## config.mk

```make
export PLATFORM = ihp-sg13g2
export DESIGN_NAME = branch_resolve
export DESIGN_NICKNAME = d
export VERILOG_FILES = /design/src/rtl/branch_resolve_pkg.sv /design/src/rtl/branch_cond.sv /design/src/rtl/branch_resolve.sv
export SDC_FILE = /design/constraint.sdc
export NUM_CORES = 1
export LEC_CHECK = 0
export BUFFER_PORTS_ARGS = -buffer_cell sg13g2_buf_2
export CAP_MARGIN = 20
export CORE_ASPECT_RATIO = 1.2
export CORE_UTILIZATION = 50
export DETAILED_ROUTE_END_ITERATION = 16
export PLACE_DENSITY = 0.82
export RECOVER_POWER = 50
export SLEW_MARGIN = 10
export SYNTH_ARGS = -nofsm -noshare
export SYNTH_HDL_FRONTEND = slang
export SYNTH_SLANG_ARGS = --single-unit
```

## constraint.sdc

```tcl
create_clock -name clk -period 1.4 [get_ports clk]
set_input_delay 0.14 -clock clk [delete_from_list [all_inputs] [get_ports clk]]
set_output_delay 0.14 -clock clk [all_outputs]
set_load 0.01 [all_outputs]
```

## src/rtl/branch_resolve_pkg.sv

```systemverilog
// branch_resolve_pkg: opcode, funct3 and FSM state constants shared by the branch resolver.
package branch_resolve_pkg;
  localparam logic [6:0] OP_BRANCH = 7'b1100011;
  localparam logic [6:0] OP_JAL    = 7'b1101111;
  localparam logic [6:0] OP_JALR   = 7'b1100111;
  localparam logic [2:0] F3_BEQ  = 3'b000;
  localparam logic [2:0] F3_BNE  = 3'b001;
  localparam logic [2:0] F3_BLT  = 3'b100;
  localparam logic [2:0] F3_BGE  = 3'b101;
  localparam logic [2:0] F3_BLTU = 3'b110;
  localparam logic [2:0] F3_BGEU = 3'b111;
  localparam logic [0:0] ST_IDLE  = 1'b0;
  localparam logic [0:0] ST_FLUSH = 1'b1;
endpackage

```

## src/rtl/branch_cond.sv

```systemverilog
// branch_cond: opcode/funct3 plus comparator flags to raw taken decision (ungated).
module branch_cond
  import branch_resolve_pkg::*;
(
  input  logic [6:0] i_opcode,
  input  logic [2:0] i_funct3,
  input  logic       i_breq,
  input  logic       i_brlt,
  output logic       o_taken
);
  logic w_br;
  always_comb begin
    w_br = (i_funct3 == F3_BEQ) ? i_breq :
           (i_funct3 == F3_BNE) ? !i_breq :
           (i_funct3 == F3_BLT || i_funct3 == F3_BLTU) ? i_brlt :
           (i_funct3 == F3_BGE || i_funct3 == F3_BGEU) ? !i_brlt : 1'b0;
    o_taken = (i_opcode == OP_BRANCH) ? w_br : (i_opcode == OP_JAL || i_opcode == OP_JALR);
  end
endmodule

```

## src/rtl/branch_resolve.sv

```systemverilog
// branch_resolve: EX-stage branch/jump resolution, one-cycle redirect and FLUSH_CYCLES-long IF/ID squash.
// Optional BRANCH_STATS_EN adds conditional-branch resolved/taken counters.
module branch_resolve
  import branch_resolve_pkg::*;
#(
  parameter int FLUSH_CYCLES = 2
) (
  input  logic        clk,
  input  logic        rst,
  input  logic        ex_valid,
  input  logic        ex_stall,
  input  logic [6:0]  ex_opcode,
  input  logic [2:0]  ex_funct3,
  input  logic [31:0] ex_target,
  input  logic        breq,
  input  logic        brlt,
  output logic        brun,
  output logic        redirect_valid,
  output logic [31:0] redirect_pc,
  output logic        flush_if,
  output logic        flush_id,
  output logic        br_taken
`ifdef BRANCH_STATS_EN
  ,
  output logic [31:0] br_count,
  output logic [31:0] br_taken_count
`endif
);
  logic       w_cond;
  logic       w_idle;
  logic       w_last;
  logic [0:0] r_state;
  logic [2:0] r_cnt;
  branch_cond u_cond (
    .i_opcode(ex_opcode),
    .i_funct3(ex_funct3),
    .i_breq  (breq),
    .i_brlt  (brlt),
    .o_taken (w_cond)
  );
  assign brun     = ex_funct3[1];
  assign w_idle   = r_state == ST_IDLE;
  assign w_last   = r_cnt == 3'(FLUSH_CYCLES - 1);
  assign br_taken = ex_valid & !ex_stall & w_idle & w_cond;
  assign flush_if = r_state == ST_FLUSH;
  assign flush_id = flush_if;
  always_ff @(posedge clk) begin
    if (rst) begin
      r_state        <= ST_IDLE;
      r_cnt          <= '0;
      redirect_valid <= 1'b0;
      redirect_pc    <= '0;
    end else begin
      redirect_valid <= br_taken;
      if (br_taken)
        redirect_pc <= (ex_opcode == OP_JALR) ? {ex_target[31:1], 1'b0} : ex_target;
      if (br_taken) begin
        r_state <= ST_FLUSH;
        r_cnt   <= '0;
      end else if (!w_idle && !ex_stall) begin
        r_state <= w_last ? ST_IDLE : ST_FLUSH;
        r_cnt   <= w_last ? 3'd0 : r_cnt + 3'd1;
      end
    end
  end
`ifdef BRANCH_STATS_EN
  logic w_resolve;
  assign w_resolve = ex_valid & !ex_stall & w_idle & (ex_opcode == OP_BRANCH);
  always_ff @(posedge clk) begin
    if (rst) begin
      br_count       <= '0;
      br_taken_count <= '0;
    end else begin
      if (w_resolve) br_count <= br_count + 32'd1;
      if (w_resolve && w_cond) br_taken_count <= br_taken_count + 32'd1;
    end
  end
`endif
endmodule

```

==> results of run 1 <==
==> layer usage <==
layer | up-vias | share of wire [%] | routed length [µm] | GRT usage (%)
Metal1 | 847 | - | - | -
Metal5 | - | 0 | 0 | 0
Metal3 | 4 | 44 | 2900 | 10.8
Metal4 | 0 | 0.11 | 7 | 0
Metal2 | 580 | 56 | 3630 | 17.2
==> cells in the mapped netlist (all sizes together) <==
library cell / instances / area [µm²]
nand3b: 1 / 12.7
nor2: 2 / 14.5
xnor2: 2 / 29.0
dfrbpq: 37 / 1810
mux2: 32 / 581
nor2b: 65 / 590
or2: 1 / 9.07
nand4: 1 / 10.9
nor4: 2 / 21.8
a221oi: 1 / 14.5
tiehi: 1 / 7.26
inv: 6 / 61.7
or4: 1 / 14.5
a21oi: 2 / 18.1
xor2: 2 / 29.0
nor3: 6 / 54.4
nand2b: 2 / 18.1
buf: 14 / 223
==> metrics by stage <==
stage          total power [mW]  hold WS [ns]
2_1_floorplan              1.51         0.290
3_3_place_gp               1.57         0.319
3_5_place_dp               1.57         0.328
4_1_cts                    2.05        0.0911
5_1_grt                    2.10        0.0959
6_report                   2.03        0.0954
==> worst max path at each step <==
stage	endpoint	slack (ns)
floorplan	redirect_pc[11]$_SDFFE_PP0P_	0.36
global placement	redirect_pc[12]$_SDFFE_PP0P_	0.11
detailed placement	redirect_pc[16]$_SDFFE_PP0P_	0.10
CTS	br_taken	0.18
global route	br_taken	0.12
finish	br_taken	0.20
==> layout make-up <==
cell class,instances,share of cell area (%)
Tie cell,37,5.89
Inverter,6,1.35
Sequential cell,37,39.7
Clock buffer,9,2.86
Timing Repair Buffer,105,18.7
Multi-Input combinational cell,120,31.1
Clock inverter,3,0.358
==> sequential cells by signal (all words and copies together), names as in the netlist <==
| name | count |
|---|---|
| redirect_pc | 32 |
| r_cnt | 3 |
| flush_id | 1 |
| redirect_valid | 1 |
==> kinds of logic after synthesis <==
group / synth area share, %
AOI/OAI and AO/OA: 0.927
xor gates and xnor gates: 1.65
buffers and inverters: 8.09
DFF: 51.5
muxes: 16.5
other: 0.206
and+or+nand+nor: 21.2
==> power groups by stage <==
stage | logic [mW] | registers, mW | clock network (mW)
final | 0.121 | 1.43 | 0.480
after global routing | 0.135 | 1.43 | 0.541
after CTS | 0.121 | 1.43 | 0.494
after detailed placement | 0.120 | 1.45 | 0
after global placement | 0.117 | 1.45 | 0
after floorplan | 0.0626 | 1.45 | 0
==> critical path: cells and delay by family, from the launching register on <==
family	cells	cell delay (ns)
buffers and inverters	3	0.27
AND/OR/NAND/NOR	1	0.35
flip-flops	1	0.22
==> out/results.txt, run 1 <==
PD cells = 446 nW/µm²
DRC Markers = 0
Post-Syn Instances = 178
Tcrit/Tclk final = 85.9%
Layout fillers = 355
Die Y = 127 µm
Setup TNS = 0 ns
Placed cells = 305
Drt wl/cell = 20.6 µm
RR Endpoint = redirect_pc[16]$_SDFFE_PP0P_
Largest net degree at the start of global routing = 9
Vias per inst = 4.51
Vias in the first global route = 1605
Dpl cell area = 4480 µm²
Cell area after layout = 4560 µm²
H-tree levels = 3
Critical Path Max Stage Delay = 0.35 ns
Startpoint types = flop
Post-synthesis cell area = 3520 µm²
Synthesized flop and latch total = 37
FF-to-FF path depth = 4
Setup Crit Path Kind = flop to primary output
Pre-CTS worst setup slack = 0.102 ns
Sw power = 0.293 mW
N_taps = 0
CTS Hold Bufs = 0
Worst Hold Launch = rst
Core area = 6640 µm²
Area Growth Syn to Fin = 29.5%
Cts repair resizes = 0
Crit-path slowest cell = or4_1
Post-Layout Cell Count = 317
Worst setup path startpoint = flush_id$_SDFFE_PP0P_
Reg-to-reg slack, setup = 0.31 ns
Most common cell after layout, fill and taps aside = nor2b_1
Critical path peak fanout = 8
DIE WIDTH = 112 µm
Tightest Pin Transition = 0.200 ns
Hold-critical path endpoint = redirect_valid$_SDFF_PP0_
Tmin final = 1.20 ns
Antenna violations before repair = 0
Num CTS Buffers = 9
Worst-Skew Late Latency = 0.22 ns
Warnings, synthesis = 1
Max-slew violation count = 0
Max-fanout violation count = 0
Endpoint type of the worst setup path = primary output
Flop pwr share = 70.4%
Hold depth = 2
Critical path arrival = 1.06 ns
Row count = 23
Final Hold Viols = 0
Clock skew = 0.00342 ns
Detail Route Antenna Nets = 0
Share of layout cells above drive strength 1 = 19.2%
Combinational power share = 5.9%
Internal Dissipation = 1.74 mW
CTS tree = built
# port buffers = 84
Worst vdd ir = 0.00539 V
F_max = 0.831 GHz
Crit path required time = 1.26 ns
Reg area = 1810 µm²
Iter 0 DRT Violations = 46
Sw Share = 14.4%
Die area = 14200 µm²
Worst-case clock buffer depth = 2
Slew HR = 92.0%
Run status = finished, final reports clean
Inserted Diodes = 0
Clock Power Share = 23.6%
Postcts setup bufs = 0
IO Count = 85
Synth cell types = 21
# setup viols final = 0
Most frequent cells in the layout = 65 x nor2b_1, 54 x buf_1, 51 x buf_2
Register area share after synthesis = 51.5%
Placed wire-length estimate = 5500 µm
Hold Crit Class = input pin to flop
Overflow after GRT = 0
Core Util, Final = 68.7%
Clock Tree Root = buf_4
Sum of routed wire length over all layers = 6530 µm
GPL Wtd Cong = 0.506
Critical path, cell by cell = or4_1 > inv_16 > buf_2 > buf_2
Reg clk slew, reported paths = 0.04 ns
Max cap viols = 0
Final worst slack = 0.197 ns
Mean Syn Cell Area = 19.8 µm²
Worst r2r src = flush_id$_SDFFE_PP0P_
RSZ-0062 raised after global routing = false
Critical path's most frequent cell = buf_2
Clock Sink Count = 37
Via Count = 1431
Total GRT Usage = 6.80%
Global-route wire length before repair = 10400 µm
Initial Util = 53.1%
Drt first pass iters = 4
Fin nets = 364
Leak pwr = 149 nW
Multi-input logic area = 1420 µm²
Note: power is estimated with default switching activity, not from simulation.
==> inputs of run 2 (changes only) <==
Settings changed: ABC_AREA from default to 1, CORE_UTILIZATION 50 to 48, PLACE_DENSITY 0.82 to 0.81, SLEW_MARGIN 10 to 20.
==> run 2 against run 1 <==
Net effect:
- utilization shrank 1.1 points
- maximum frequency up 0.17%
- setup slack gained 0.0020 ns
- hold slack got worse by 0.052 ns
- cell count rose by 7.6%
- combinational power decreased by 4%
- largest power group unchanged
- count of clock-buffer cells in the layout unchanged
==> out/results.txt, run 2 <==
Pre-CTS worst setup slack = 0.265 ns (+0.163 ns)
Die Y = 125 µm (-1.6%)
DIE WIDTH = 110 µm (-1.6%)
Inserted Diodes = 0 (unchanged)
Most instantiated cells after synthesis = 43 x nand2_1, 37 x dfrbpq_1, 36 x nand3_1
Global-route wire length before repair = 11400 µm (+9.3%)
Warnings, synthesis = 1 (unchanged)
Reg clk slew, reported paths = 0.04 ns (about the same)
Area Growth Syn to Fin = 35.5%
Row count = 23 (unchanged)
Core area = 6470 µm² (-2.5%)
IO Count = 85 (unchanged)
Regs by FF count = redirect_pc: 32 flops, r_cnt: 3 flops
Max reg flops = 32 (unchanged)
# setup viols final = 0 (unchanged)
Slew HR = 93.4% (+1.4 points)
Register area share after synthesis = 56.1% (+4.7 points)
Total GRT Usage = 7.82% (+1.0 points)
GPL Wtd Cong = 0.558 (+10%)
Leak pwr = 145 nW (-2.4%)
Dpl cell area = 4290 µm² (-4.2%)
F_max = 0.832 GHz (+0.17%)
Largest register by flop count = redirect_pc
Mean Syn Cell Area = 16.5 µm² (-17%)
Most common cell after layout, fill and taps aside = buf_1
Synth top area cells = dfrbpq_1 56%, nand4_1 11%, nand3_1 10%
Critical path arrival = 1.06 ns (about the same)
Worst r2r src = flush_id$_SDFFE_PP0P_
Critical path peak fanout = 6 (-2)
Num CTS Buffers = 9 (unchanged)
N_taps = 0 (unchanged)
Worst-case clock buffer depth = 2 (unchanged)
DRC Markers = 0 (unchanged)
Worst-Skew Late Latency = 0.23 ns (about the same)
Most frequent cells in the layout = 68 x buf_1, 48 x buf_2, 42 x nand2_1
Drt wl/cell = 21.8 µm (+5.7%)
Fin nets = 388 (+6.6%)
Yosys top cell area share = 56.1% (+4.7 points)
Max-fanout violation count = 0 (unchanged)
Max-slew violation count = 0 (unchanged)
Largest net degree at the start of global routing = 9 (unchanged)
CTS Hold Bufs = 0 (unchanged)
Iter 0 DRT Violations = 176 (+280%)
Worst setup path startpoint = flush_id$_SDFFE_PP0P_
Clock Tree Root = buf_4
Metal2 GRT Util = 23.1% (+6.0 points)
Overflow after GRT = 0 (unchanged)
Startpoint types = flop
Post-Syn Instances = 196 (+10%)
FF-to-FF path depth = 7 (+3)
Pwr Total = 2.03 mW (-0.13%)
Antenna violations before repair = 0 (unchanged)
Worst vdd ir = 0.00446 V (-17%)
Top-count cell post-synth = nand2_1
Hold Crit Class = input pin to flop
Final Hold Viols = 0 (unchanged)
Placed cells = 329 (+7.9%)
Die area = 13700 µm² (-3.2%)
Clock skew = 0.00327 ns (-0.000143 ns)
Endpoint type of the worst setup path = primary output
RR Endpoint = redirect_pc[23]$_SDFFE_PP0P_
Most used routing layer = Metal2
Run status = finished, final reports clean
Clock Sink Count = 37 (unchanged)
Vias per inst = 5.09 (+13%)
H-tree levels = 3 (unchanged)
Setup Crit Path Kind = flop to primary output
Cell area after layout = 4380 µm² (-4.1%)
Tmin final = 1.20 ns (-0.00204 ns)
Synth cell types = 17 (-19%)
Max cap viols = 0 (unchanged)
Drt first pass iters = 4 (unchanged)
Synth area leader = dfrbpq_1
Initial Util = 49.9% (-3.1 points)
Synthesized flop and latch total = 37 (unchanged)
Sum of routed wire length over all layers = 7420 µm (+14%)
Worst setup path end = br_taken
Tcrit/Tclk final = 85.8% (-0.15 points)
CTS tree = built
# port buffers = 84 (unchanged)
Most used DFF post-synth = dfrbpq_1
RSZ-0062 raised after global routing = false
Setup TNS = 0 ns (unchanged)
Crit path required time = 1.26 ns (about the same)
Final worst slack = 0.199 ns (+0.00204 ns)
Metal3 Track Usage GR = 9.75% (-1.0 points)
Post-synthesis cell area = 3230 µm² (-8.3%)
PD cells = 464 nW/µm² (+4.1%)
Via Count = 1737 (+21%)
Metal4 global-route usage = 0.353% (+0.35 points)
Tightest Pin Transition = 0.166 ns (-0.0346 ns)
Post-Layout Cell Count = 341 (+7.6%)
Vias in the first global route = 1763 (+9.8%)
Placed wire-length estimate = 6220 µm (+13%)
Share of layout cells above drive strength 1 = 17.3% (-1.9 points)
Reg-to-reg slack, setup = 0.28 ns (-0.03 ns)
Detail Route Antenna Nets = 0 (unchanged)
run 2: layer usage:
metal | wire (µm) | up-vias
Metal4 | 234 | 0
Metal2 | 4430 | 738
Metal3 | 2760 | 40
Metal1 | - | 959
Metal5 | 0 | -
run 2: kinds of logic (layout without fill, tap and decap cells):
family	count (synthesis)	after routing	share of synthesized area (%)
AO/OA/AOI/OAI	1	1	0.281
XOR/XNOR	2	2	0.899
buffers and inverters	27	136	7.36
flip-flops	37	37	56.1
other	1	37	0.225
AND/OR/NAND/NOR	128	128	35.1
run 2: how the worst min path moves through the flow:
stage               startpoint                     to  slack (ns)  cells past startpoint
floorplan                  rst  flush_id$_SDFFE_PP0P_        0.19                      1
global placement           rst  flush_id$_SDFFE_PP0P_        0.27                      2
detailed placement         rst  flush_id$_SDFFE_PP0P_        0.28                      2
CTS                        rst  flush_id$_SDFFE_PP0P_        0.04                      2
global route               rst  flush_id$_SDFFE_PP0P_        0.02                      2
finish                     rst  flush_id$_SDFFE_PP0P_        0.04                      2
run 2: layout make-up:
class                           count  area [µm²]
Tie cell                           37         269
Sequential cell                    37        1810
Multi-Input combinational cell    131        1180
Clock inverter                      3        16.3
Inverter                            8        43.5
Fill cell                         352        2090
Clock buffer                        9         131
Timing Repair Buffer              116         929
run 2: repair_timing:
item	CTS	global route
setup endpoints to repair	0	1
gates resized for setup	0	1
setup buffers	0	0
endpoints found under the hold margin	0	0
run 2: through the flow:
step | util [%] | hold slack (ns)
after floorplan | - | 0.193
after global placement | 66.3 | 0.273
after detailed placement | 66.3 | 0.278
after CTS | 68.6 | 0.0374
after global routing | 67.7 | 0.0243
final | 67.7 | 0.0438
run 2: worst max-delay path: stages (launching register included):
cell      delay (ns)
dfrbpq_1        0.20
inv_1           0.05
nand3_1         0.11
nor3_2          0.11
nand2_2         0.12
buf_1           0.12
inv_1           0.04
buf_2           0.08
run 2: report_power, final:
| group | total (mW) | switching, mW | internal [mW] |
|---|---|---|---|
| sequential | 1.43 | 0.000852 | 1.43 |
| clock | 0.482 | 0.241 | 0.242 |
| combinational | 0.116 | 0.0660 | 0.0503 |
| total | 2.03 | 0.307 | 1.72 |
==> inputs of run 3 (changes only) <==
Settings changed: SKIP_CTS_REPAIR_TIMING from default to 1, SYNTH_HIERARCHICAL from default to 1.
==> run 3 against run 2 <==
Net effect:
- design area decreased by 4.4%
- power fell by 1.3%
- maximum frequency grew 6.6%
- count of clock-buffer cells in the layout unchanged
- first-iteration DRC count down 72%
- utilization increased by 1.3 points
- die area decreased by 2.6%
- routed wire length decreased by 17%
- sequential power barely moved
- combinational power is 18% lower
==> out/results.txt, run 3 <==
Run status = finished, final reports clean
Vias per inst = 4.39 (-14%)
H-tree levels = 3 (unchanged)
Placed cells = 318 (-3.3%)
Share of layout cells above drive strength 1 = 24.2% (+6.9 points)
Metal3 WL = 2430 µm (-12%)
Tcrit/Tclk final = 80.5% (-5.3 points)
Top-count cell post-synth = inv_1
PD cells = 479 nW/µm² (+3.2%)
Leak pwr = 131 nW (-10%)
Max cap viols = 0 (unchanged)
Reg clk slew, reported paths = 0.04 ns (about the same)
Warnings, synthesis = 4 (+3)
Register area share after synthesis = 58.3% (+2.1 points)
Most instantiated cells after synthesis = 40 x inv_1, 37 x dfrbpq_1, 33 x nand2_1
Multi-input logic area = 924 µm² (-21%)
Overflow after GRT = 0 (unchanged)
Slew HR = 92.9% (-0.53 points)
Area Growth Syn to Fin = 34.5%
F_max = 0.887 GHz (+6.6%)
Largest register by flop count = redirect_pc
Synth cell types = 23 (+6)
Max-fanout violation count = 0 (unchanged)
GPL Wtd Cong = 0.514 (-7.8%)
Endpoint type of the worst setup path = flop
Num CTS Buffers = 9 (unchanged)
Core Util, Final = 69.0% (+1.3 points)
Antenna violations before repair = 0 (unchanged)
Critical path peak fanout = 8 (+2)
Post-Layout Cell Count = 330 (-3.2%)
Tightest Pin Transition = 0.179 ns (+0.0133 ns)
Drt wl/cell = 18.7 µm (-14%)
Max-slew violation count = 0 (unchanged)
Tmin final = 1.13 ns (-0.0743 ns)
WL Metal4 = 31 µm (-87%)
DIE WIDTH = 109 µm (-1.3%)
Via Count = 1450 (-17%)
Synth top area cells = dfrbpq_1 58%, o21ai_1 9.3%, nand2_1 7.7%
Setup TNS = 0 ns (unchanged)
Hold Crit Class = input pin to flop
Reg area = 1810 µm² (unchanged)
Mean Syn Cell Area = 16.0 µm² (-2.7%)
Top layer in use = Metal4
Iter 0 DRT Violations = 49 (-72%)
# setup viols final = 0 (unchanged)
CTS tree = built
Die Y = 123 µm (-1.3%)
Total GRT Usage = 6.71% (-1.1 points)
IO Count = 85 (unchanged)
Global-route wire length before repair = 9720 µm (-15%)
Crit path required time = 1.48 ns (+0.22 ns)
Max reg flops = 32 (unchanged)
N_taps = 0 (unchanged)
Vias in the first global route = 1535 (-13%)
Clock Tree Root = buf_4
Core area = 6070 µm² (-6.2%)
DRC Markers = 0 (unchanged)
Die area = 13400 µm² (-2.6%)
Worst-Skew Late Latency = 0.22 ns (about the same)
Metal2 Routed Length = 3710 µm (-16%)
Synth area leader = dfrbpq_1
# port buffers = 84 (unchanged)
Layout fillers = 343 (-2.6%)
Worst-case clock buffer depth = 2 (unchanged)
Regs by FF count = redirect_pc: 32 flops, r_cnt: 3 flops
Post-synthesis cell area = 3110 µm² (-3.7%)
Detail Route Antenna Nets = 0 (unchanged)
Largest net degree at the start of global routing = 9 (unchanged)
Most frequent cells in the layout = 48 x buf_2, 48 x buf_1, 43 x inv_1
RSZ-0062 raised after global routing = false
Worst vdd ir = 0.00579 V (+30%)
Critical path arrival = 1.21 ns (+0.15 ns)
Initial Util = 51.3% (+1.4 points)
Placed wire-length estimate = 5170 µm (-17%)
Setup Crit Path Kind = input pin to flop
Clock skew = 0.00155 ns (-0.00173 ns)
Most used DFF post-synth = dfrbpq_1
Yosys top cell area share = 58.3% (+2.1 points)
Row count = 22 (-4.3%)
Synthesized flop and latch total = 37 (unchanged)
Inserted Diodes = 0 (unchanged)
Final Hold Viols = 0 (unchanged)
Post-Syn Instances = 194 (-1.0%)
Sum of routed wire length over all layers = 6170 µm (-17%)
Clock Sink Count = 37 (unchanged)
Fin nets = 377 (-2.8%)
Drt first pass iters = 4 (unchanged)
Startpoint types = input pin
[run 3: changes by cell type after synthesis, moves of 3 or more]
cell     before  now
o21ai_1       0   32
nand2_2       0   15
buf_1        15    2
nand2_1      43   33
nand3_1      36    3
inv_1         8   40
nor2_2        0    3
inv_2         0    3
buf_2         0    3
nand4_1      32    1
[run 3: worst max-delay path, cell delays in order]
cell	delay, ns
buf_2	0.08
nand2_1	0.04
nand3_1	0.10
nand2_2	0.05
nand2_2	0.04
a21oi_1	0.09
nand2_2	0.07
inv_2	0.03
nand3_1	0.16
inv_4	0.09
buf_1	0.18
nand2_1	0.10
o21ai_1	0.06
[run 3: logic make-up (layout without fill, tap and decap cells)]
| logic type | after synthesis | count (layout) | synth area share [%] |
|---|---|---|---|
| XOR/XNOR | 1 | 1 | 0.466 |
| other | 1 | 37 | 0.233 |
| buffers and inverters | 52 | 152 | 11.7 |
| flip-flops | 37 | 37 | 58.3 |
| AO/OA/AOI/OAI | 34 | 34 | 10.1 |
| AND/OR/NAND/NOR | 69 | 69 | 19.3 |
[run 3: worst paths after layout]
check | cells after the start | from | slack (ns) | endpoint
worst min-delay path | 3 | ex_target[11] | 0.08 | redirect_pc[11]$_SDFFE_PP0P_
worst max register to register | 6 | flush_id$_SDFFE_PP0P_ | 0.38 | redirect_pc[24]$_SDFFE_PP0P_
worst min register to register | 2 | redirect_pc[0]$_SDFFE_PP0P_ | 0.30 | redirect_pc[0]$_SDFFE_PP0P_
worst max-delay path | 13 | ex_funct3[0] | 0.27 | redirect_pc[24]$_SDFFE_PP0P_
[run 3: through the flow]
step                power (mW)  setup WS (ns)  hold slack [ns]  area, µm²
finish                    2.00          0.273           0.0809       4190
global route              2.07         0.0949           0.0675       4190
CTS                       2.02          0.283           0.0717       4260
detailed placement        1.54         0.0621            0.289       4110
global placement          1.54          0.145            0.285       4110
floorplan                 1.49          0.392            0.233       3370
[run 3: routing by layer]
layer	vias to the layer above	GRT usage (%)
Metal2	591	18.3
Metal5	-	0
Metal4	0	0
Metal3	8	9.70
Metal1	851	-
[run 3: cell type report]
| type | instances | share of cell area, % |
|---|---|---|
| Clock inverter | 3 | 0.390 |
| Tie cell | 37 | 6.42 |
| Timing Repair Buffer | 96 | 18.7 |
| Inverter | 44 | 5.98 |
| Sequential cell | 37 | 43.3 |
| Clock buffer | 9 | 3.12 |
| Multi-Input combinational cell | 104 | 22.1 |
[run 3: where the power goes]
group / switching, mW / internal (mW) / total [mW]
clock network: 0.235 / 0.242 / 0.477
registers: 0.000811 / 1.43 / 1.43
logic: 0.0488 / 0.0462 / 0.0950
